This run uses the IHP SG13G2 PDK with a modified .lib file. The gates' delay, capacitance and power values were changed, so the results differ from those of the original IHP SG13G2. The other PDK files (.lef, .gds, wire RC) are unchanged.

[src/rtl/la_pkg.sv]
// Shared types and constants for the logic-analyzer trace drain controller.
// Trace entries are {rpt[7:0], data[23:0]}.
package la_pkg;

    typedef enum logic [1:0] {
        IDLE  = 2'd0,
        BURST = 2'd1,
        FLUSH = 2'd2
    } la_state_e;

    localparam logic [1:0] TUSER_NONE  = 2'b00;
    localparam logic [1:0] TUSER_FLUSH = 2'b01;
    localparam logic [1:0] TUSER_TMO   = 2'b10;

    // RLE entry field offsets
    localparam int unsigned RPT_MSB  = 31;
    localparam int unsigned RPT_LSB  = 24;
    localparam int unsigned DATA_MSB = 23;
    localparam int unsigned DATA_LSB = 0;

    // Beat counter width (matches the 7-bit cfg_pop_cond)
    localparam int unsigned     CNT_W   = 7;
    localparam logic [CNT_W-1:0] CNT_MAX = '1;

    // Clamp a FIFO level to what the beat counter can represent
    function automatic logic [CNT_W-1:0] sat_cnt(input int unsigned v);
        logic [CNT_W-1:0] r;
        if (v > 32'(CNT_MAX)) begin
            r = CNT_MAX;
        end else begin
            r = v[CNT_W-1:0];
        end
        return r;
    endfunction

endpackage

[src/rtl/la_drain_ctrl_if.sv]
// AXI-Stream master link between the LA drain controller and the fabric.
interface la_drain_ctrl_if #(
    parameter int unsigned pDATA_WIDTH = 32
);
    logic [pDATA_WIDTH-1:0] tdata;
    logic                   tvalid;
    logic                   tlast;
    logic [1:0]             tuser;
    logic                   tready;

    modport master (output tdata, output tvalid, output tlast, output tuser, input tready);
    modport slave  (input tdata, input tvalid, input tlast, input tuser, output tready);
endinterface

[src/rtl/la_hpri_hyst.sv]
// High-priority request with hysteresis on the FIFO level; set wins over clear.
module la_hpri_hyst #(
    parameter int unsigned pLVL_W = 7
) (
    input  logic              axi_clk,
    input  logic              axi_reset_n,
    input  logic [pLVL_W-1:0] level,
    input  logic [6:0]        h_thresh,
    input  logic [6:0]        l_thresh,
    input  logic              force_clr,
    output logic              hpri
);
    localparam int unsigned CW = (pLVL_W > 7) ? pLVL_W : 7;

    logic [CW-1:0] lvl_x, h_x, l_x;
    logic          hpri_q, hpri_d;

    assign lvl_x = CW'(level);
    assign h_x   = CW'(h_thresh);
    assign l_x   = CW'(l_thresh);

    // Next request: forced clear, then set, then clear, else hold
    always_comb begin
        hpri_d = hpri_q;
        if (force_clr) begin
            hpri_d = 1'b0;
        end else if (lvl_x >= h_x) begin
            hpri_d = 1'b1;
        end else if (lvl_x <= l_x) begin
            hpri_d = 1'b0;
        end
    end

    // Request register
    always_ff @(posedge axi_clk or negedge axi_reset_n) begin
        if (!axi_reset_n) begin
            hpri_q <= 1'b0;
        end else begin
            hpri_q <= hpri_d;
        end
    end

    assign hpri = hpri_q;
endmodule

[src/rtl/la_drain_ctrl.sv]
// Drain scheduler for the LA RLE trace FIFO: pops fixed-size bursts onto an
// AXIS master with TLAST on the final beat, flushes residue on capture
// disable, and raises a hysteretic high-priority request.
// Optional build macro: LA_DRAIN_TIMEOUT_EN (idle timeout emits partial bursts).
module la_drain_ctrl
    import la_pkg::*;
#(
    parameter int unsigned pDATA_WIDTH = 32,
    parameter int unsigned pLVL_W      = 7
`ifdef LA_DRAIN_TIMEOUT_EN
    ,
    parameter int unsigned pTIMEOUT    = 256
`endif
) (
    input  logic                   axi_clk,
    input  logic                   axi_reset_n,
    input  logic                   cfg_enable,
    input  logic [6:0]             cfg_h_thresh,
    input  logic [6:0]             cfg_l_thresh,
    input  logic [6:0]             cfg_pop_cond,
    input  logic [pLVL_W-1:0]      fifo_level,
    input  logic                   fifo_empty,
    input  logic [pDATA_WIDTH-1:0] fifo_rdata,
    output logic                   fifo_pop,
    la_drain_ctrl_if.master        m,
    output logic                   la_hpri_req,
    output logic                   sts_busy
);
    localparam int unsigned CW = (pLVL_W > CNT_W) ? pLVL_W : CNT_W;

    la_state_e              state_q, state_d;
    logic [CNT_W-1:0]       beats_q, beats_d;
    logic [CNT_W-1:0]       popped_q, popped_d;
    logic [1:0]             kind_q, kind_d;    // tuser of the burst in progress
    logic                   en_q;
    logic [pDATA_WIDTH-1:0] tdata_q;
    logic                   tvalid_q, tlast_q;
    logic [1:0]             tuser_q;

    logic [CNT_W-1:0] pc_eff, lvl_sat;
    logic [CW-1:0]    lvl_x, pc_x;
    logic             lvl_ge_pc, flush_req, pop_last, last_hs, tmo_fire;

    assign pc_eff    = (cfg_pop_cond == 7'd0) ? 7'd1 : cfg_pop_cond;
    assign lvl_x     = CW'(fifo_level);
    assign pc_x      = CW'(pc_eff);
    assign lvl_ge_pc = (lvl_x >= pc_x);
    assign lvl_sat   = sat_cnt(32'(fifo_level));
    assign flush_req = (en_q && !cfg_enable) || (!cfg_enable && !fifo_empty);
    assign last_hs   = tvalid_q && m.tready && tlast_q;
    // In a flush the head word at level 1 is the last one available
    assign pop_last  = ((popped_q + 7'd1) == beats_q) ||
                       ((state_q == FLUSH) && (fifo_level == pLVL_W'(1)));

`ifdef LA_DRAIN_TIMEOUT_EN
    localparam int unsigned TMO_W = $clog2(pTIMEOUT) + 1;

    logic [TMO_W-1:0] tmo_q, tmo_d;
    logic             tmo_run;

    assign tmo_run  = (state_q == IDLE) && cfg_enable && !fifo_empty && !lvl_ge_pc;
    assign tmo_fire = tmo_run && (tmo_q == TMO_W'(pTIMEOUT - 1));
    assign tmo_d    = tmo_run ? (tmo_q + 1'b1) : '0;

    // Idle residue timer
    always_ff @(posedge axi_clk or negedge axi_reset_n) begin
        if (!axi_reset_n) begin
            tmo_q <= '0;
        end else begin
            tmo_q <= tmo_d;
        end
    end
`else
    assign tmo_fire = 1'b0;
`endif

    // FSM state, burst parameters and enable edge detector
    always_ff @(posedge axi_clk or negedge axi_reset_n) begin
        if (!axi_reset_n) begin
            state_q  <= IDLE;
            beats_q  <= '0;
            popped_q <= '0;
            kind_q   <= TUSER_NONE;
            en_q     <= 1'b0;
        end else begin
            state_q  <= state_d;
            beats_q  <= beats_d;
            popped_q <= popped_d;
            kind_q   <= kind_d;
            en_q     <= cfg_enable;
        end
    end

    // Next-state: burst decision in IDLE, return to IDLE on the TLAST handshake
    always_comb begin
        state_d  = state_q;
        beats_d  = beats_q;
        kind_d   = kind_q;
        popped_d = fifo_pop ? (popped_q + 7'd1) : popped_q;
        case (state_q)
            IDLE: begin
                popped_d = '0;
                if (cfg_enable && lvl_ge_pc) begin
                    state_d = BURST;
                    beats_d = pc_eff;
                    kind_d  = TUSER_NONE;
                end else if (flush_req && (lvl_x != '0)) begin
                    state_d = FLUSH;
                    beats_d = lvl_sat;
                    kind_d  = TUSER_FLUSH;
                end else if (tmo_fire) begin
                    state_d = BURST;
                    beats_d = lvl_sat;
                    kind_d  = TUSER_TMO;
                end
            end
            BURST, FLUSH: begin
                if (last_hs) begin
                    state_d = IDLE;
                end
            end
            default: state_d = IDLE;
        endcase
    end

    // FSM outputs: pop only when the output register is free or draining
    always_comb begin
        sts_busy = (state_q != IDLE);
        fifo_pop = sts_busy && (popped_q < beats_q) && !fifo_empty &&
                   (!tvalid_q || m.tready);
    end

    // AXIS output register; holds while stalled
    always_ff @(posedge axi_clk or negedge axi_reset_n) begin
        if (!axi_reset_n) begin
            tdata_q  <= '0;
            tvalid_q <= 1'b0;
            tlast_q  <= 1'b0;
            tuser_q  <= '0;
        end else if (fifo_pop) begin
            tdata_q  <= fifo_rdata;
            tvalid_q <= 1'b1;
            tlast_q  <= pop_last;
            tuser_q  <= kind_q;
        end else if (m.tready) begin
            tvalid_q <= 1'b0;
            tlast_q  <= 1'b0;
            tuser_q  <= '0;
        end
    end

    assign m.tdata  = tdata_q;
    assign m.tvalid = tvalid_q;
    assign m.tlast  = tlast_q;
    assign m.tuser  = tuser_q;

    la_hpri_hyst #(
        .pLVL_W (pLVL_W)
    ) u_hpri (
        .axi_clk     (axi_clk),
        .axi_reset_n (axi_reset_n),
        .level       (fifo_level),
        .h_thresh    (cfg_h_thresh),
        .l_thresh    (cfg_l_thresh),
        .force_clr   (!cfg_enable && fifo_empty),
        .hpri        (la_hpri_req)
    );
endmodule
[src/flat_wrapper.sv]
// flat-port wrapper written by rule: the top's interface ports become plain ports
module la_drain_ctrl_flat import la_pkg::*;
#(
    parameter int unsigned pDATA_WIDTH = 32,
    parameter int unsigned pLVL_W      = 7

)
  (axi_clk, axi_reset_n, cfg_enable, cfg_h_thresh, cfg_l_thresh, cfg_pop_cond, fifo_level, fifo_empty, fifo_rdata, fifo_pop, la_hpri_req, sts_busy, m_tdata, m_tvalid, m_tlast, m_tuser, m_tready);
  la_drain_ctrl_if #(.pDATA_WIDTH(pDATA_WIDTH)) m_i ();
  input  logic axi_clk;
  input  logic axi_reset_n;
  input  logic cfg_enable;
  input  logic [6:0] cfg_h_thresh;
  input  logic [6:0] cfg_l_thresh;
  input  logic [6:0] cfg_pop_cond;
  input  logic [pLVL_W-1:0] fifo_level;
  input  logic fifo_empty;
  input  logic [pDATA_WIDTH-1:0] fifo_rdata;
  output logic fifo_pop;
  output logic la_hpri_req;
  output logic sts_busy;
  output wire logic [$bits(m_i.tdata)-1:0] m_tdata;
  output wire logic [$bits(m_i.tvalid)-1:0] m_tvalid;
  output wire logic [$bits(m_i.tlast)-1:0] m_tlast;
  output wire logic [$bits(m_i.tuser)-1:0] m_tuser;
  input wire logic [$bits(m_i.tready)-1:0] m_tready;
  assign m_tdata = m_i.tdata;
  assign m_tvalid = m_i.tvalid;
  assign m_tlast = m_i.tlast;
  assign m_tuser = m_i.tuser;
  assign m_i.tready = m_tready;
  la_drain_ctrl #(.pDATA_WIDTH(pDATA_WIDTH), .pLVL_W(pLVL_W)) u_core (.axi_clk(axi_clk), .axi_reset_n(axi_reset_n), .cfg_enable(cfg_enable), .cfg_h_thresh(cfg_h_thresh), .cfg_l_thresh(cfg_l_thresh), .cfg_pop_cond(cfg_pop_cond), .fifo_level(fifo_level), .fifo_empty(fifo_empty), .fifo_rdata(fifo_rdata), .fifo_pop(fifo_pop), .m(m_i), .la_hpri_req(la_hpri_req), .sts_busy(sts_busy));
endmodule
[config.mk]
export PLATFORM = ihp-sg13g2
export DESIGN_NAME = la_drain_ctrl_flat
export DESIGN_NICKNAME = d
export VERILOG_FILES = /design/src/rtl/la_pkg.sv /design/src/rtl/la_drain_ctrl_if.sv /design/src/rtl/la_hpri_hyst.sv /design/src/rtl/la_drain_ctrl.sv /design/src/flat_wrapper.sv
export SDC_FILE = /design/constraint.sdc
export NUM_CORES = 1
export LEC_CHECK = 0
export BUFFER_PORTS_ARGS = -buffer_cell sg13g2_buf_2
export CAP_MARGIN = 20
export CORE_ASPECT_RATIO = 1.5
export CORE_MARGIN = 18
export CORE_UTILIZATION = 35
export DETAILED_ROUTE_END_ITERATION = 8
export LIB_FILES = /design/modified/sg13g2_stdcell_typ_1p20V_25C.lib
export MAX_ROUTING_LAYER = Metal4
export PLACE_DENSITY_LB_ADDON = 0.2
export RECOVER_POWER = 100
export SLEW_MARGIN = 20
export SYNTH_ARGS = -nofsm -noshare
export SYNTH_HDL_FRONTEND = slang
export SYNTH_SLANG_ARGS = --single-unit
export TNS_END_PERCENT = 50
[constraint.sdc]
create_clock -name axi_clk -period 1 [get_ports axi_clk]
set_clock_uncertainty 0.05 [all_clocks]
set_input_delay 0.05 -clock axi_clk [delete_from_list [all_inputs] [get_ports axi_clk]]
set_output_delay 0.05 -clock axi_clk [all_outputs]
set_load 0.01 [all_outputs]
[ihp-sg13g2_excerpts/config.mk]
# Excerpt of ihp-sg13g2/config.mk
# A value set with ?= is a default, which the design's own settings replace.
export DONT_USE_CELLS += \
sg13g2_lgcp_1 \
sg13g2_sighold \
sg13g2_slgcp_1 \
sg13g2_dfrbp_2
export MIN_ROUTING_LAYER    ?= Metal2
export MAX_ROUTING_LAYER    ?= Metal5
[ihp-sg13g2_excerpts/tech.lef]
# Excerpt of ihp-sg13g2/lef/sg13g2_tech.lef
LAYER Metal2
  TYPE ROUTING ;
  DIRECTION VERTICAL ;
  PITCH 0.48 ;
  WIDTH 0.20 ;
END Metal2
LAYER Metal3
  TYPE ROUTING ;
  DIRECTION HORIZONTAL ;
  PITCH 0.42 ;
  WIDTH 0.20 ;
END Metal3
LAYER Metal4
  TYPE ROUTING ;
  DIRECTION VERTICAL ;
  PITCH 0.48 ;
  WIDTH 0.20 ;
END Metal4
LAYER Metal5
  TYPE ROUTING ;
  DIRECTION HORIZONTAL ;
  PITCH 0.42 ;
  WIDTH 0.20 ;
END Metal5
# Excerpt of ihp-sg13g2/lef/sg13g2_stdcell.lef
SITE CoreSite
  CLASS CORE ;
  SIZE 0.48 BY 3.78 ;
END CoreSite
[ihp-sg13g2_excerpts/setRC.tcl]
# Excerpt of ihp-sg13g2/setRC.tcl
# Resistance in kohm and capacitance in pF, per um of wire. Final timing uses extracted values instead.
set_layer_rc -layer Metal2 -resistance 2.53519E-03 -capacitance 1.69121E-04
set_layer_rc -layer Metal3 -resistance 1.54329E-03 -capacitance 1.82832E-04
set_layer_rc -layer Metal4 -resistance 6.31424E-04 -capacitance 1.66454E-04
set_layer_rc -layer Metal5 -resistance 6.84051E-04 -capacitance 8.57431E-05
set_wire_rc -signal -resistance 2.07259E-03 -capacitance 1.73072E-04
set_wire_rc -clock -resistance 2.48603E-03 -capacitance 1.44812E-04
[ihp-sg13g2_excerpts/modified/cells.lib]
/* modified .lib: these are not the original PDK's values */
/* An excerpt, not the whole library; the values are the modified ones that the flow read. Cells:
   for some kinds of gate, the type with the most total area after synthesis (run 1). Some cells of
   the worst setup path after synthesis (run 1) are included. Some of that path's arcs have their
   delay table, with only the index points near the path's slews and loads. Of an arc's conditions,
   only those that set its delay on the path are kept. The other tables are samples, cut to their
   first index points. Everything else is left out. */
/* /design/modified/sg13g2_stdcell_typ_1p20V_25C.lib (modified) */
library (sg13g2_stdcell_typ_1p20V_25C) {
  delay_model : table_lookup;
  capacitive_load_unit (1,pf);
  leakage_power_unit : "1pW";
  time_unit : "1ns";
  voltage_unit : "1V";
  nom_voltage : 1.2;
  power_lut_template (POWER_7x7ds1) {
    variable_1 : input_transition_time;
    variable_2 : total_output_net_capacitance;
  }
  lu_table_template (TIMING_DELAY_7x7ds1) {
    variable_1 : input_net_transition;
    variable_2 : total_output_net_capacitance;
  }
  power_lut_template (passive_POWER_7x1ds1) {
    variable_1 : input_transition_time;
  }
  cell (sg13g2_a21oi_1) {
    area : 9.072;
    cell_leakage_power : 193.466;
    pin (Y) {
      direction : "output";
      function : "!((A1*A2)+B1)";
      max_capacitance : 0.3;
      timing () {
        related_pin : "A1";
        timing_sense : negative_unate;
        timing_type : combinational;
        cell_rise (TIMING_DELAY_7x7ds1) {
          index_1 ("0.0186, 0.0966, 0.174");
          index_2 ("0.001, 0.0234");
          values ( \
            "0.0450338, 0.171555", \
            "0.0697419, 0.202716", \
            "0.0832671, 0.228914" \
          );
        }
      }
    }
    pin (A1) {
      direction : "input";
      capacitance : 0.0030742;
      rise_capacitance : 0.00304564;
      fall_capacitance : 0.00310276;
    }
    pin (A2) {
      direction : "input";
      capacitance : 0.00311048;
      rise_capacitance : 0.00315774;
      fall_capacitance : 0.00306322;
    }
    pin (B1) {
      direction : "input";
      capacitance : 0.00293586;
      rise_capacitance : 0.00300778;
      fall_capacitance : 0.00286395;
    }
  }
  cell (sg13g2_and2_1) {
    area : 9.072;
    cell_leakage_power : 143.114;
    pin (X) {
      direction : "output";
      function : "(A*B)";
      max_capacitance : 0.3;
      timing () {
        related_pin : "A";
        timing_sense : positive_unate;
        timing_type : combinational;
        cell_rise (TIMING_DELAY_7x7ds1) {
          index_1 ("0.0186, 0.0966");
          index_2 ("0.001, 0.0234");
          values ( \
            "0.0643086, 0.13103", \
            "0.0955326, 0.163198" \
          );
        }
      }
    }
    pin (A) {
      direction : "input";
      capacitance : 0.00251713;
      rise_capacitance : 0.00251893;
      fall_capacitance : 0.00251533;
    }
    pin (B) {
      direction : "input";
      capacitance : 0.00251076;
      rise_capacitance : 0.0025636;
      fall_capacitance : 0.00245791;
    }
  }
  cell (sg13g2_buf_2) {
    area : 9.072;
    pin (X) {
      direction : "output";
      function : "A";
      max_capacitance : 0.6;
      timing () {
        related_pin : "A";
        timing_sense : positive_unate;
        timing_type : combinational;
        cell_fall (TIMING_DELAY_7x7ds1) {
          index_1 ("0.0186, 0.0966");
          index_2 ("0.001, 0.0468, 0.078");
          values ( \
            "0.0476172, 0.095603, 0.123011", \
            "0.0759164, 0.124916, 0.15239" \
          );
        }
      }
    }
    pin (A) {
      direction : "input";
      capacitance : 0.00220018;
      rise_capacitance : 0.00223692;
      fall_capacitance : 0.00216344;
    }
  }
  cell (sg13g2_buf_4) {
    area : 14.5152;
    cell_leakage_power : 448.681;
    pin (X) {
      direction : "output";
      function : "A";
      max_capacitance : 1.2;
    }
    pin (A) {
      direction : "input";
      capacitance : 0.00310981;
      rise_capacitance : 0.00324173;
      fall_capacitance : 0.00297789;
    }
  }
  cell (sg13g2_dfrbpq_1) {
    area : 48.9888;
    cell_leakage_power : 1046.56;
    pin (Q) {
      direction : "output";
      function : "IQ";
      max_capacitance : 0.3;
      timing () {
        related_pin : "CLK";
        timing_sense : non_unate;
        timing_type : rising_edge;
        cell_rise (TIMING_DELAY_7x7ds1) {
          index_1 ("0.0186, 0.0966");
          index_2 ("0.001, 0.0234");
          values ( \
            "0.0984766, 0.13958", \
            "0.122146, 0.163612" \
          );
        }
      }
    }
    pin (CLK) {
      direction : "input";
      capacitance : 0.0026312;
      rise_capacitance : 0.00282088;
      fall_capacitance : 0.00240989;
      internal_power () {
        rise_power (passive_POWER_7x1ds1) {
          index_1 ("0.0186, 0.0966, 0.174");
          values ( \
            "0.0152446, 0.0147115, 0.0147479" \
          );
        }
      }
    }
    pin (D) {
      direction : "input";
      capacitance : 0.00134864;
      rise_capacitance : 0.00133905;
      fall_capacitance : 0.00135823;
    }
    pin (RESET_B) {
      direction : "input";
      capacitance : 0.00483233;
      rise_capacitance : 0.00484176;
      fall_capacitance : 0.00482446;
    }
    ff (IQ,IQN) {
      clear : "RESET_B'";
      clocked_on : "CLK";
      next_state : "D";
    }
  }
  cell (sg13g2_inv_1) {
    area : 5.4432;
    cell_leakage_power : 95.1348;
    pin (Y) {
      direction : "output";
      function : "!(A)";
      max_capacitance : 0.3;
      timing () {
        related_pin : "A";
        timing_sense : negative_unate;
        timing_type : combinational;
        cell_rise (TIMING_DELAY_7x7ds1) {
          index_1 ("0.0186, 0.0966, 0.174");
          index_2 ("0.001, 0.0234");
          values ( \
            "0.0205647, 0.0848969", \
            "0.0398334, 0.127379", \
            "0.0494593, 0.16103" \
          );
        }
      }
    }
    pin (A) {
      direction : "input";
      capacitance : 0.00243733;
      rise_capacitance : 0.00248132;
      fall_capacitance : 0.00239335;
    }
  }
  cell (sg13g2_mux2_1) {
    area : 18.144;
    cell_leakage_power : 327.631;
    pin (X) {
      direction : "output";
      function : "(!S*A0)+(S*A1)";
      max_capacitance : 0.3;
      timing () {
        related_pin : "S";
        timing_sense : negative_unate;
        timing_type : combinational;
        when : "(A0 * !A1)";
        cell_fall (TIMING_DELAY_7x7ds1) {
          index_1 ("0.0186, 0.0966");
          index_2 ("0.001, 0.0234");
          values ( \
            "0.0817781, 0.120764", \
            "0.101475, 0.140418" \
          );
        }
      }
      internal_power () {
        related_pin : "S";
        rise_power (POWER_7x7ds1) {
          index_1 ("0.0186, 0.0966, 0.174");
          index_2 ("0.001, 0.0234, 0.039");
          values ( \
            "0.0112552, 0.0117271, 0.0117612", \
            "0.0111419, 0.0115899, 0.0116624", \
            "0.0111032, 0.0114635, 0.0115398" \
          );
        }
      }
    }
    pin (A0) {
      direction : "input";
      capacitance : 0.00311422;
      rise_capacitance : 0.00316177;
      fall_capacitance : 0.00306665;
    }
    pin (A1) {
      direction : "input";
      capacitance : 0.00323076;
      rise_capacitance : 0.00327813;
      fall_capacitance : 0.0031834;
    }
    pin (S) {
      direction : "input";
      capacitance : 0.00565635;
      rise_capacitance : 0.00570818;
      fall_capacitance : 0.00560451;
    }
  }
  cell (sg13g2_nand2_1) {
    area : 7.2576;
    cell_leakage_power : 86.9328;
    pin (Y) {
      direction : "output";
      function : "!(A*B)";
      max_capacitance : 0.3;
    }
    pin (A) {
      direction : "input";
      capacitance : 0.0023376;
      rise_capacitance : 0.00237139;
      fall_capacitance : 0.00230382;
    }
    pin (B) {
      direction : "input";
      capacitance : 0.00241228;
      rise_capacitance : 0.00250778;
      fall_capacitance : 0.00231676;
    }
  }
  cell (sg13g2_nand3_1) {
    area : 9.072;
    pin (Y) {
      direction : "output";
      function : "!(A*B*C)";
      max_capacitance : 0.3;
      timing () {
        related_pin : "A";
        timing_sense : negative_unate;
        timing_type : combinational;
        cell_fall (TIMING_DELAY_7x7ds1) {
          index_1 ("0.0186, 0.0966");
          index_2 ("0.001, 0.0234");
          values ( \
            "0.0294328, 0.120763", \
            "0.0465118, 0.145444" \
          );
        }
      }
    }
    pin (A) {
      direction : "input";
      capacitance : 0.00233261;
      rise_capacitance : 0.00236175;
      fall_capacitance : 0.00230348;
    }
    pin (B) {
      direction : "input";
      capacitance : 0.00243769;
      rise_capacitance : 0.00252308;
      fall_capacitance : 0.0023523;
    }
    pin (C) {
      direction : "input";
      capacitance : 0.00241313;
      rise_capacitance : 0.0025112;
      fall_capacitance : 0.00231505;
    }
  }
  cell (sg13g2_nor2_1) {
    area : 7.2576;
    cell_leakage_power : 91.2159;
    pin (Y) {
      direction : "output";
      function : "!(A+B)";
      max_capacitance : 0.3;
    }
    pin (A) {
      direction : "input";
      capacitance : 0.00285824;
      rise_capacitance : 0.00283145;
      fall_capacitance : 0.00288503;
    }
    pin (B) {
      direction : "input";
      capacitance : 0.00274392;
      rise_capacitance : 0.0028132;
      fall_capacitance : 0.00267462;
    }
  }
  cell (sg13g2_nor2b_1) {
    area : 9.072;
    pin (Y) {
      direction : "output";
      function : "!(A+!B_N)";
      max_capacitance : 0.3;
      timing () {
        related_pin : "B_N";
        timing_sense : positive_unate;
        timing_type : combinational;
        cell_rise (TIMING_DELAY_7x7ds1) {
          index_1 ("0.0186, 0.0966, 0.174");
          index_2 ("0.001, 0.0234");
          values ( \
            "0.0618259, 0.174751", \
            "0.0906689, 0.203807", \
            "0.109211, 0.222504" \
          );
        }
      }
    }
    pin (A) {
      direction : "input";
      capacitance : 0.00274807;
      rise_capacitance : 0.00281754;
      fall_capacitance : 0.00267861;
    }
    pin (B_N) {
      direction : "input";
      capacitance : 0.00212997;
      rise_capacitance : 0.00215836;
      fall_capacitance : 0.0021016;
    }
  }
  cell (sg13g2_o21ai_1) {
    area : 9.072;
    cell_leakage_power : 159.566;
    pin (Y) {
      direction : "output";
      function : "!((A1+A2)*B1)";
      max_capacitance : 0.3;
      timing () {
        related_pin : "A1";
        timing_sense : negative_unate;
        timing_type : combinational;
        cell_rise (TIMING_DELAY_7x7ds1) {
          index_1 ("0.0186, 0.0966");
          index_2 ("0.001, 0.0234");
          values ( \
            "0.0641678, 0.214682", \
            "0.0915344, 0.245791" \
          );
        }
      }
      internal_power () {
        related_pin : "B1";
        rise_power (POWER_7x7ds1) {
          index_1 ("0.0186, 0.0966");
          index_2 ("0.001, 0.0234");
          values ( \
            "0.00238207, 0.00310443", \
            "0.00216635, 0.00277245" \
          );
        }
      }
    }
    pin (A1) {
      direction : "input";
      capacitance : 0.00300068;
      rise_capacitance : 0.00308312;
      fall_capacitance : 0.00291824;
    }
    pin (A2) {
      direction : "input";
      capacitance : 0.00297313;
      rise_capacitance : 0.00313951;
      fall_capacitance : 0.00280676;
    }
    pin (B1) {
      direction : "input";
      capacitance : 0.00285657;
      rise_capacitance : 0.00293666;
      fall_capacitance : 0.00277648;
    }
  }
  cell (sg13g2_or2_1) {
    area : 9.072;
    cell_leakage_power : 179.236;
    pin (X) {
      direction : "output";
      function : "(A+B)";
      max_capacitance : 0.3;
    }
    pin (A) {
      direction : "input";
      capacitance : 0.0029625;
      rise_capacitance : 0.00295116;
      fall_capacitance : 0.00297383;
    }
    pin (B) {
      direction : "input";
      capacitance : 0.00275654;
      rise_capacitance : 0.00281875;
      fall_capacitance : 0.00269432;
    }
  }
  cell (sg13g2_or3_1) {
    area : 12.7008;
    pin (X) {
      direction : "output";
      function : "(A+B+C)";
      max_capacitance : 0.3;
      timing () {
        related_pin : "C";
        timing_sense : positive_unate;
        timing_type : combinational;
        cell_rise (TIMING_DELAY_7x7ds1) {
          index_1 ("0.0186, 0.0966");
          index_2 ("0.001, 0.0234, 0.039");
          values ( \
            "0.0631673, 0.137225, 0.185726", \
            "0.103765, 0.178828, 0.227482" \
          );
        }
      }
    }
    pin (A) {
      direction : "input";
      capacitance : 0.00311308;
      rise_capacitance : 0.00312577;
      fall_capacitance : 0.00310039;
    }
    pin (B) {
      direction : "input";
      capacitance : 0.00303316;
      rise_capacitance : 0.00307726;
      fall_capacitance : 0.00298906;
    }
    pin (C) {
      direction : "input";
      capacitance : 0.0028837;
      rise_capacitance : 0.00299927;
      fall_capacitance : 0.00276814;
    }
  }
  cell (sg13g2_tielo) {
    area : 7.2576;
    cell_leakage_power : 83.3011;
    pin (L_LO) {
      direction : "output";
      function : "0";
    }
  }
  cell (sg13g2_xnor2_1) {
    area : 14.5152;
    cell_leakage_power : 403.168;
    pin (Y) {
      direction : "output";
      function : "!(A^B)";
      max_capacitance : 0.3;
      timing () {
        related_pin : "A";
        timing_sense : non_unate;
        timing_type : combinational;
        cell_rise (TIMING_DELAY_7x7ds1) {
          index_1 ("0.0186, 0.0966, 0.174");
          index_2 ("0.001, 0.0234, 0.039");
          values ( \
            "0.0571159, 0.195736, 0.290164", \
            "0.0860347, 0.229512, 0.324323", \
            "0.104, 0.258685, 0.354315" \
          );
        }
      }
    }
    pin (A) {
      direction : "input";
      capacitance : 0.00590288;
      rise_capacitance : 0.00593773;
      fall_capacitance : 0.00586803;
    }
    pin (B) {
      direction : "input";
      capacitance : 0.00534273;
      rise_capacitance : 0.00536509;
      fall_capacitance : 0.00532036;
    }
  }
}
The following results are with the modified .lib, not the original.
* After elaboration in Yosys (flattened, before gate mapping)
Cells that the tools add are included.
Word-level totals: output and inout bits 39, input bits 65, flip-flop bits (word level) 56, latch bits 0, ROM bits 0, word-level logic and storage cells 68, memories 0, RAM bits 0
Cells by class: $lt $le $gt $ge 4, equal/unequal tests 6, add/sub/neg operators 1, reduce and logical (&&, ||, !) cells 28, multiply operators 0, shifts and indexed selects 0, div/mod/pow operators 0, bitwise operators 0, muxes and demuxes 19
Operator list (number):
- $mux W7 | 5
- $ge A7 B7 Y1 | 2
- $mux W2 | 7
- $logic_and A1 B1 Y1 | 11
- $reduce_bool A2 Y1 | 4
- $add A7 B1 Y7 const B | 1
- $eq A7 B1 Y1 const B | 1
- $eq A7 B7 Y1 | 1
- $le A7 B7 Y1 | 1
- $logic_not A7 Y1 | 1
- $lt A7 B7 Y1 | 1
- $reduce_bool A7 Y1 | 1
- $mux W1 | 6
- $pmux W2 S2 | 1
- $reduce_and A2 Y1 | 2
- $logic_not A1 Y1 | 3
- $logic_or A1 B1 Y1 | 3
- $ne A3 B1 Y1 const B | 1
- $reduce_bool A3 Y1 | 1
- $eq A2 B1 Y1 const B | 1
- $eq A2 B2 Y1 const B | 1
- $logic_not A2 Y1 | 1
- $ne A2 B1 Y1 const B | 1
- $reduce_or A2 Y1 | 1

* Logic depth before layout (Yosys ltp)
Gate-level depths: netlist (run 1).
word-level depth 7, gate-level depth with buffers 11

* By module
From an unflattened synthesis (run 1), not the netlist that was laid out.
Second synthesis, totals: cells, all modules 306, area total of the unflattened synthesis 5406.8 um^2
By module, submodules not included:
- la_drain_ctrl | area an instance 4860.7 um^2, cells each 252, times used 1
- la_hpri_hyst | area an instance 546.1 um^2, cells each 54, times used 1

* Worst setup path after synthesis (run 1)
OpenSTA, ideal clock, no wires.
path kind reg-to-reg, start point register u_core.beats_q[6], end point register u_core.tdata_q[22], in the netlist u_core.m.tdata[22], period minus slack after synthesis 1.018 ns, setup slack -0.018 ns, cell stages (with the launch flop) 11, setup time 0.074 ns, data arrival time 0.894 ns, cells stage by stage dfrbpq_1 > nor2b_1 > or3_1 > nor3_1 > o21ai_1 > nand3_1 > buf_2 > inv_1 > buf_4 > buf_4 > mux2_1
Between the ends: cells in the longest elaborated chain, start to end 4
Ends and longest elaborated chain:
- start, declared | line la_drain_ctrl.sv:32 | logic [CNT_W-1:0] beats_q, beats_d;
- start signal, assigned | line la_drain_ctrl.sv:87 | beats_q <= beats_d;
- $lt A7 B7 Y1 | line la_drain_ctrl.sv:129 | fifo_pop = sts_busy && (popped_q < beats_q) && !fifo_empty &&
- $logic_and A1 B1 Y1 (3 in series) | line la_drain_ctrl.sv:129
- net fifo_pop | line flat_wrapper.sv:19 | output logic fifo_pop;
- end signal, assigned | line la_drain_ctrl.sv:141 | tdata_q <= fifo_rdata;
- end, declared | line la_drain_ctrl.sv:36 | logic [pDATA_WIDTH-1:0] tdata_q;
The timed path passes the listed nets, and every way through them passes these cells. A chain may end at the register's enable or synchronous reset.

* Final worst setup path (run 1)
start point register u_core.beats_q[6], end point output fifo_pop
Between the ends: cells in the longest elaborated chain, start to end 4
Ends and longest elaborated chain (line):
- $lt A7 B7 Y1 | la_drain_ctrl.sv:129
- $logic_and A1 B1 Y1 (3 in series) | la_drain_ctrl.sv:129
- end, declared | flat_wrapper.sv:19
No other way between the ends.

* The excerpt's cells in the synthesized netlist (run 1)
Instances and area:
- dfrbpq_1 | number 54, total area 2645.4 um^2
- mux2_1 | number 37, total area 671.3 um^2
- o21ai_1 | number 24, total area 217.7 um^2
- nor2_1 | number 28, total area 203.2 um^2
- inv_1 | number 30, total area 163.3 um^2
- nand2_1 | number 19, total area 137.9 um^2
- a21oi_1 | number 13, total area 117.9 um^2
- nor2b_1 | number 12, total area 108.9 um^2
- buf_4 | number 6, total area 87.1 um^2
- nand3_1 | number 7, total area 63.5 um^2
- xnor2_1 | number 4, total area 58.1 um^2
- and2_1 | number 6, total area 54.4 um^2
- or2_1 | number 4, total area 36.3 um^2
- or3_1 | number 1, total area 12.7 um^2
- buf_2 | number 1, total area 9.1 um^2
- tielo | number 1, total area 7.3 um^2
- types not in the excerpt (19) | number 65, total area 827.2 um^2
- total | number 312, total area 5421.2 um^2

* Worst setup path after synthesis (run 1), arc by arc
OpenSTA, ideal clock, no wires.
Launch: path kind reg-to-reg, launch clock arrival 0.0000 ns
Arcs:
- dfrbpq_1 | timing arc CLK -> Q, transitions rise -> rise, input transition 0.0000 ns, fanout 4, output load 0.0118 pF, cell delay 0.1127 ns
- nor2b_1 | timing arc B_N -> Y, transitions rise -> rise, input transition 0.0370 ns, fanout 2, output load 0.0060 pF, cell delay 0.0939 ns
- or3_1 | timing arc C -> X, transitions rise -> rise, input transition 0.0603 ns, fanout 3, output load 0.0087 pF, cell delay 0.1104 ns
- nor3_1 | timing arc B -> Y, transitions rise -> fall, input transition 0.0534 ns, fanout 1, output load 0.0029 pF, cell delay 0.0386 ns
- o21ai_1 | timing arc A1 -> Y, transitions fall -> rise, input transition 0.0246 ns, fanout 2, output load 0.0049 pF, cell delay 0.0923 ns
- nand3_1 | timing arc A -> Y, transitions rise -> fall, input transition 0.0817 ns, fanout 1, output load 0.0022 pF, cell delay 0.0483 ns
- buf_2 | timing arc A -> X, transitions fall -> fall, input transition 0.0364 ns, fanout 8, output load 0.0209 pF, cell delay 0.0750 ns
- inv_1 | timing arc A -> Y, transitions fall -> rise, input transition 0.0351 ns, fanout 2, output load 0.0058 pF, cell delay 0.0394 ns
- buf_4 | timing arc A -> X, transitions rise -> rise, input transition 0.0347 ns, fanout 10, output load 0.0393 pF, cell delay 0.0865 ns
- buf_4 | timing arc A -> X, transitions rise -> rise, input transition 0.0436 ns, fanout 10, output load 0.0614 pF, cell delay 0.1044 ns
- mux2_1 | timing arc S -> X, transitions rise -> fall, input transition 0.0600 ns, fanout 1, output load 0.0014 pF, cell delay 0.0928 ns
End of the path: data arrival time 0.8944 ns, required time 0.8762 ns, setup slack -0.0181 ns

The following results are with the modified .lib, not the original.
==> metrics, run 1 <==
Period Utilization, post-route 105%; Diodes inserted 0; grt total ovfl 0; nets 596; Slew HR 91.7%; GR Util All Layers 9.55%; status finished, violations left; XOR/XNOR Fraction of Synth Area 1.61%; final worst setup slack -0.0457 ns; clk root buf buf_8; Slew Limit Fails 0; post-DP HPWL 10100 um; Mapped Cells ~310; startpoint types flip-flop; Worst Setup End Kind output pin; FF+latch area 2650 um^2; Mean Syn Cell Area between 15 and 20 um^2; largest net degree at the start of global routing 9; Power Total roughly 10 mW; failing checks negative setup slack; Worst-Margin Slew 0.208 ns; VDD IR max 14.2 mV; WL per Instance 24.5 um; initial antenna violation count 0; total vias in the final route 2896; main combinational cell family by area after synthesis simple AND/OR/NAND/NOR gates; post-DR vias/cell 5.45; multi-input combinational cell area about 2400 um^2; Synth Net Count approximately 380; post-synthesis sequential area ratio 48.8%; Synth top area share between 40% and 50%; Post-Route WL 13000 um; TritonCTS Buffers 9; final hold vios 0; routability congestion estimate from global placement 0.659; Worst Path Max Fanout 8; total iterations of the first detailed-routing run 4; Layout Utilization 50.5%; Leakage ~760 nW; die span in x ~140 um; WP data required 0.90 ns; site row count 40; clock latency on the worst-skew pair 0.13 ns; ys flop type dfrbpq_1; CTS tree done; Residual DRC 0; synth-to-layout area growth 42.6%; number of port buffers between 100 and 150; global-route wire length before repair 19700 um; RSZ-0062 raised after global routing true; H-tree depth 3; Clock Sink Count 54; initial DRC count 157; r2r worst-path depth 9; crit path kind flip-flop to output pin; Yosys cell types 35; max-fanout violation count 0; Simple-Gate Fraction of Synth Area 19.2%; # setup viols final 20; compound-cell area share of the yosys netlist 10.6%; vias in the first global route about 3000; PwrDens 1320 nW/um^2; post-synth top area cell dfrbpq_1; Setup WS pre-CTS -0.105 ns; Initial Util 35.4%; clock buffer depth 2; Arr. time, crit path between 0.9 and 1 ns; Core ar. around 15000 um^2; maxcap violations 0; FILL cells 908; Tightest Hold Check Type primary input to flip-flop; clk slew on worst S/H paths 0.02 ns; # IOs 104; Yosys reg bits 54; multiplexer share of the synthesized area 12.4%; die height 188 um; # Taps 0; Die ar. 25900 um^2; Yosys Warn Count 1; fmax 0.956 GHz; post-synthesis cell area 5420 um^2; ranking of synthesized cells by area dfrbpq_1, mux2_1, o21ai_1, nor2_1, inv_1; Routed Antenna Nets 0; top-count cell post-synth dfrbpq_1; hold path cells 3; synth cell count leaders dfrbpq_1, mux2_1, inv_1, nor2_1, o21ai_1; Period minus WS final 1.05 ns; ratio of cells with drive above 1 in the final layout 21.1%; Final TNS setup -0.199 ns
[through the flow]
step | hold WS, ns | cell area [um^2] | instances
after CTS | 0.0205 | 7660 | 530
final | 0.0286 | 7730 | 531
after detailed placement | 0.0895 | 6690 | 477
after global routing | 0.0282 | 7730 | 531
after floorplan | 0.0203 | 5420 | 312
after global placement | 0.0899 | 6690 | 477
[power by group]
group | total, mW | internal [mW] | switching, mW
sequential | 6.08 | 5.80 | 0.278
clock | 1.05 | 0.584 | 0.468
combinational | 3.07 | 1.70 | 1.37
[path summary, 6_finish.rpt]
kind                                       to                from  slack [ns]
max in group asynchronous   u_core.m.tdata[4]         axi_reset_n        0.45
min in group asynchronous   u_core.m.tuser[0]         axi_reset_n        0.08
max                                  fifo_pop   u_core.beats_q[6]       -0.05
max reg2reg                u_core.popped_q[2]   u_core.beats_q[6]       -0.04
min reg2reg                u_core.m.tdata[13]  u_core.m.tdata[13]        0.14
min                            u_core.m.tlast            m_tready        0.03
[worst max-delay path, cell delays in order, from the launching register on]
cell and delay (ns):
dfrbpq_2 0.12, nor2b_2 0.07, or3_1 0.21, nor3_2 0.09, o21ai_1 0.08, nand3_1 0.04, inv_2 0.03, buf_8 0.07
buf_16 0.06, buf_16 0.05
[cell families (layout without fill, tap and decap cells)]
| family | Yosys count | after routing |
|---|---|---|
| XOR/XNOR | 6 | 6 |
| other | 1 | 1 |
| multiplexers | 37 | 37 |
| AO/OA/AOI/OAI | 55 | 55 |
| buffers and inverters | 44 | 263 |
| AND/OR/NAND/NOR | 115 | 115 |
| flip-flops | 54 | 54 |
[layout by cell type (no fill, tap or decap), types with 3 or more instances in the layout]
master,synthesis,routed
buf_1,3,107
buf_2,1,71
dfrbpq_1,54,51
mux2_1,37,37
dlygate4sd3_1,0,33
inv_1,30,30
nor2_1,28,27
o21ai_1,24,24
nand2_1,19,19
nand2b_1,13,13
a21oi_1,13,10
buf_8,3,10
nor2b_1,12,9
a221oi_1,8,8
nand3_1,7,7
nor3_1,8,6
buf_4,6,6
a21oi_2,2,5
and2_1,6,5
a22oi_1,5,5
nand3b_1,5,5
xnor2_1,4,4
or2_1,4,4
buf_16,1,4
nor2b_2,0,3
nor3_2,1,3
and4_1,3,3
a21o_1,3,3
dfrbpq_2,0,3
[repair_timing]
action	CTS	global route
setup buffers	9	4
resized for setup	20	25
setup endpoints to repair	38	51
pin swaps	7	14
hold buffers	33	0
endpoints found under the hold margin	33	0
[flip-flops by register name (all words and copies together), names as in the netlist]
name                cells
u_core.kind_q           1
u_core.state_q          2
u_core.en_q             1
u_core.popped_q         7
u_core.m.tuser          1
u_core.m.tvalid         1
u_core.m.tdata         32
u_core.beats_q          7
u_core.m.tlast          1
u_core.u_hpri.hpri      1
[area by class of cell]
cell class              instances  share of cell area (%)
clock buffers                   9                    2.75
inverters                      30                    2.16
clock inverters                 2                   0.141
repair buffers                222                    29.1
multi-input cells             213                    31.4
flip-flops and latches         54                    34.3
tie cells                       1                  0.0939
[layer usage]
metal	track usage, %	wire [um]	part of all wire (%)
Metal5	-	0	0
Metal4	0.0895	319	2.5
Metal3	9.05	4980	38
Metal2	19.7	7690	59
No activity file was read; power rests on OpenSTA's default activity.
==> run 2, diff against run 1 <==
--- a/config.mk
+++ b/config.mk
@@ -14,7 +14,7 @@
 export LIB_FILES = /design/modified/sg13g2_stdcell_typ_1p20V_25C.lib
 export MAX_ROUTING_LAYER = Metal4
 export PLACE_DENSITY_LB_ADDON = 0.2
-export RECOVER_POWER = 100
+export REMOVE_ABC_BUFFERS = 1
 export SLEW_MARGIN = 20
 export SYNTH_ARGS = -nofsm -noshare
 export SYNTH_HDL_FRONTEND = slang
The following results are with the modified .lib, not the original.
==> metrics, run 2 (synthesized netlist as in run 1, its figures left out) <==
status finished, violations left; failing checks negative setup slack; # IOs 104; Routed Antenna Nets 0; Leakage 764 nW; most frequent cells in the layout buf_2, buf_1, dfrbpq_1, mux2_1, dlygate4sd3_1; # Taps 0; initial DRC count 114; Worst Path Max Fanout 8; nets between 500 and 600; fmax 0.947 GHz; GR Util All Layers a little under a tenth; Reg2Reg Setup Slack -0.05 ns; final worst setup slack -0.0561 ns; r2r worst-path depth 10; largest net degree at the start of global routing 9; Post-Route WL 12900 um; RSZ-0062 raised after global routing true; clk slew on worst S/H paths about 0.020 ns; post-DP HPWL 10100 um; Post-Layout Cell Count 534; PwrDens 1330 nW/um^2; crit path kind flip-flop to output pin; max reg flops 32; routability congestion estimate from global placement 0.688; final hold vios 0; commonest non-fill, non-tap cell in the layout buf_2; WL per Instance 24.1 um; Period minus WS final 1.06 ns; max-fanout violation count 0; Die ar. 25900 um^2; Arr. time, crit path 0.96 ns; synth-to-layout area growth 44.2%; die span in x ~140 um; ratio of cells with drive above 1 in the final layout 29.0%; post-DR vias/cell 5.39; Slew HR between 90 and 100%; FILL cells 882; WP data required 0.90 ns; CTS tree done; Residual DRC 0; # setup viols final 34; H-tree depth 3; global-route wire length before repair 19600 um; total vias in the final route 2878; TritonCTS Buffers 9; Tightest Hold Check Type primary input to asynchronous set/reset pin; Power Total between 10 and 15 mW; clock buffer depth 2; number of port buffers a little over 100; total iterations of the first detailed-routing run 4; Period Utilization, post-route 106%; Slew Limit Fails 0; site row count 40; Core ar. 15300 um^2; VDD IR max approximately 13 mV; Worst-Margin Slew 0.195 ns; clock latency on the worst-skew pair 0.13 ns; Reg-to-Reg End u_core.m.tdata[19]; initial antenna violation count 0; grt total ovfl 0; Initial Util 35.4%; clk root buf buf_8; vias in the first global route around 3000; Placed Instances 477; startpoint types flip-flop; Diodes inserted 0; Worst Setup End Kind output pin; worst flop-to-flop path startpoint u_core.beats_q[6]; die height approximately 190 um; Layout Utilization 51.0%; maxcap violations 0; Clock Sink Count 54
## run 2: repair_timing
action,CTS,global route
endpoints found under the setup margin,39,47
pin swaps,7,14
setup buffers,9,7
endpoints found under the hold margin,32,1
resized for setup,18,23
hold buffers,32,1
## run 2: through the flow
step	setup TNS, ns	hold slack, ns	instance area (um^2)	setup WS (ns)
6_report	-1.27	0.0261	7820	-0.0561
5_1_grt	-3.62	0.0247	7820	-0.119
4_1_cts	-0.702	0.00132	7640	-0.0508
3_5_place_dp	-4.32	0.0877	6700	-0.140
3_3_place_gp	-3.77	0.0897	6700	-0.108
2_1_floorplan	-20.36	0.0203	5190	-0.712
## run 2: worst max-delay path by stage
stage	to	slack [ns]	start
6_report	fifo_pop	-0.06	u_core.beats_q[6]
5_1_grt	fifo_pop	-0.12	u_core.beats_q[6]
4_1_cts	fifo_pop	-0.05	u_core.beats_q[4]
3_5_place_dp	u_core.m.tdata[19]	-0.14	u_core.beats_q[6]
3_3_place_gp	u_core.m.tdata[19]	-0.11	u_core.beats_q[6]
2_1_floorplan	u_core.popped_q[2]	-0.71	u_core.beats_q[6]
## run 2: area by class of cell
class                      count  area, um^2  share of cell area, %
clock buffer                   9         212                   2.72
clock inverter                 2        10.9                  0.139
inverter                      30         167                   2.14
multi-input combinational    213        2440                   31.2
sequential                    54        2650                   33.9
tie                            1        7.26                 0.0929
timing repair buffer         225        2330                   29.9
## run 2: power breakdown
part	total (mW)	internal, mW	switching [mW]
Sequential	6.11	5.80	0.311
Clock	1.06	0.584	0.471
Combinational	3.20	1.84	1.36
Total	10.4	8.22	2.14
## run 2: metal layers
metal	part of all wire (%)	routed length (um)	global-route usage [%]
Metal4	0.86	111	0
Metal5	0	0	-
Metal3	43	5520	9.67
Metal2	56	7230	18.0
## run 2: critical path, cell delays in order (launching register included)
cell and delay, ns:
dfrbpq_2 0.12, nor2b_2 0.07, or3_1 0.22, nor3_2 0.10
o21ai_1 0.08, nand3_1 0.04, inv_2 0.04, buf_8 0.07
buf_16 0.05, buf_8 0.05
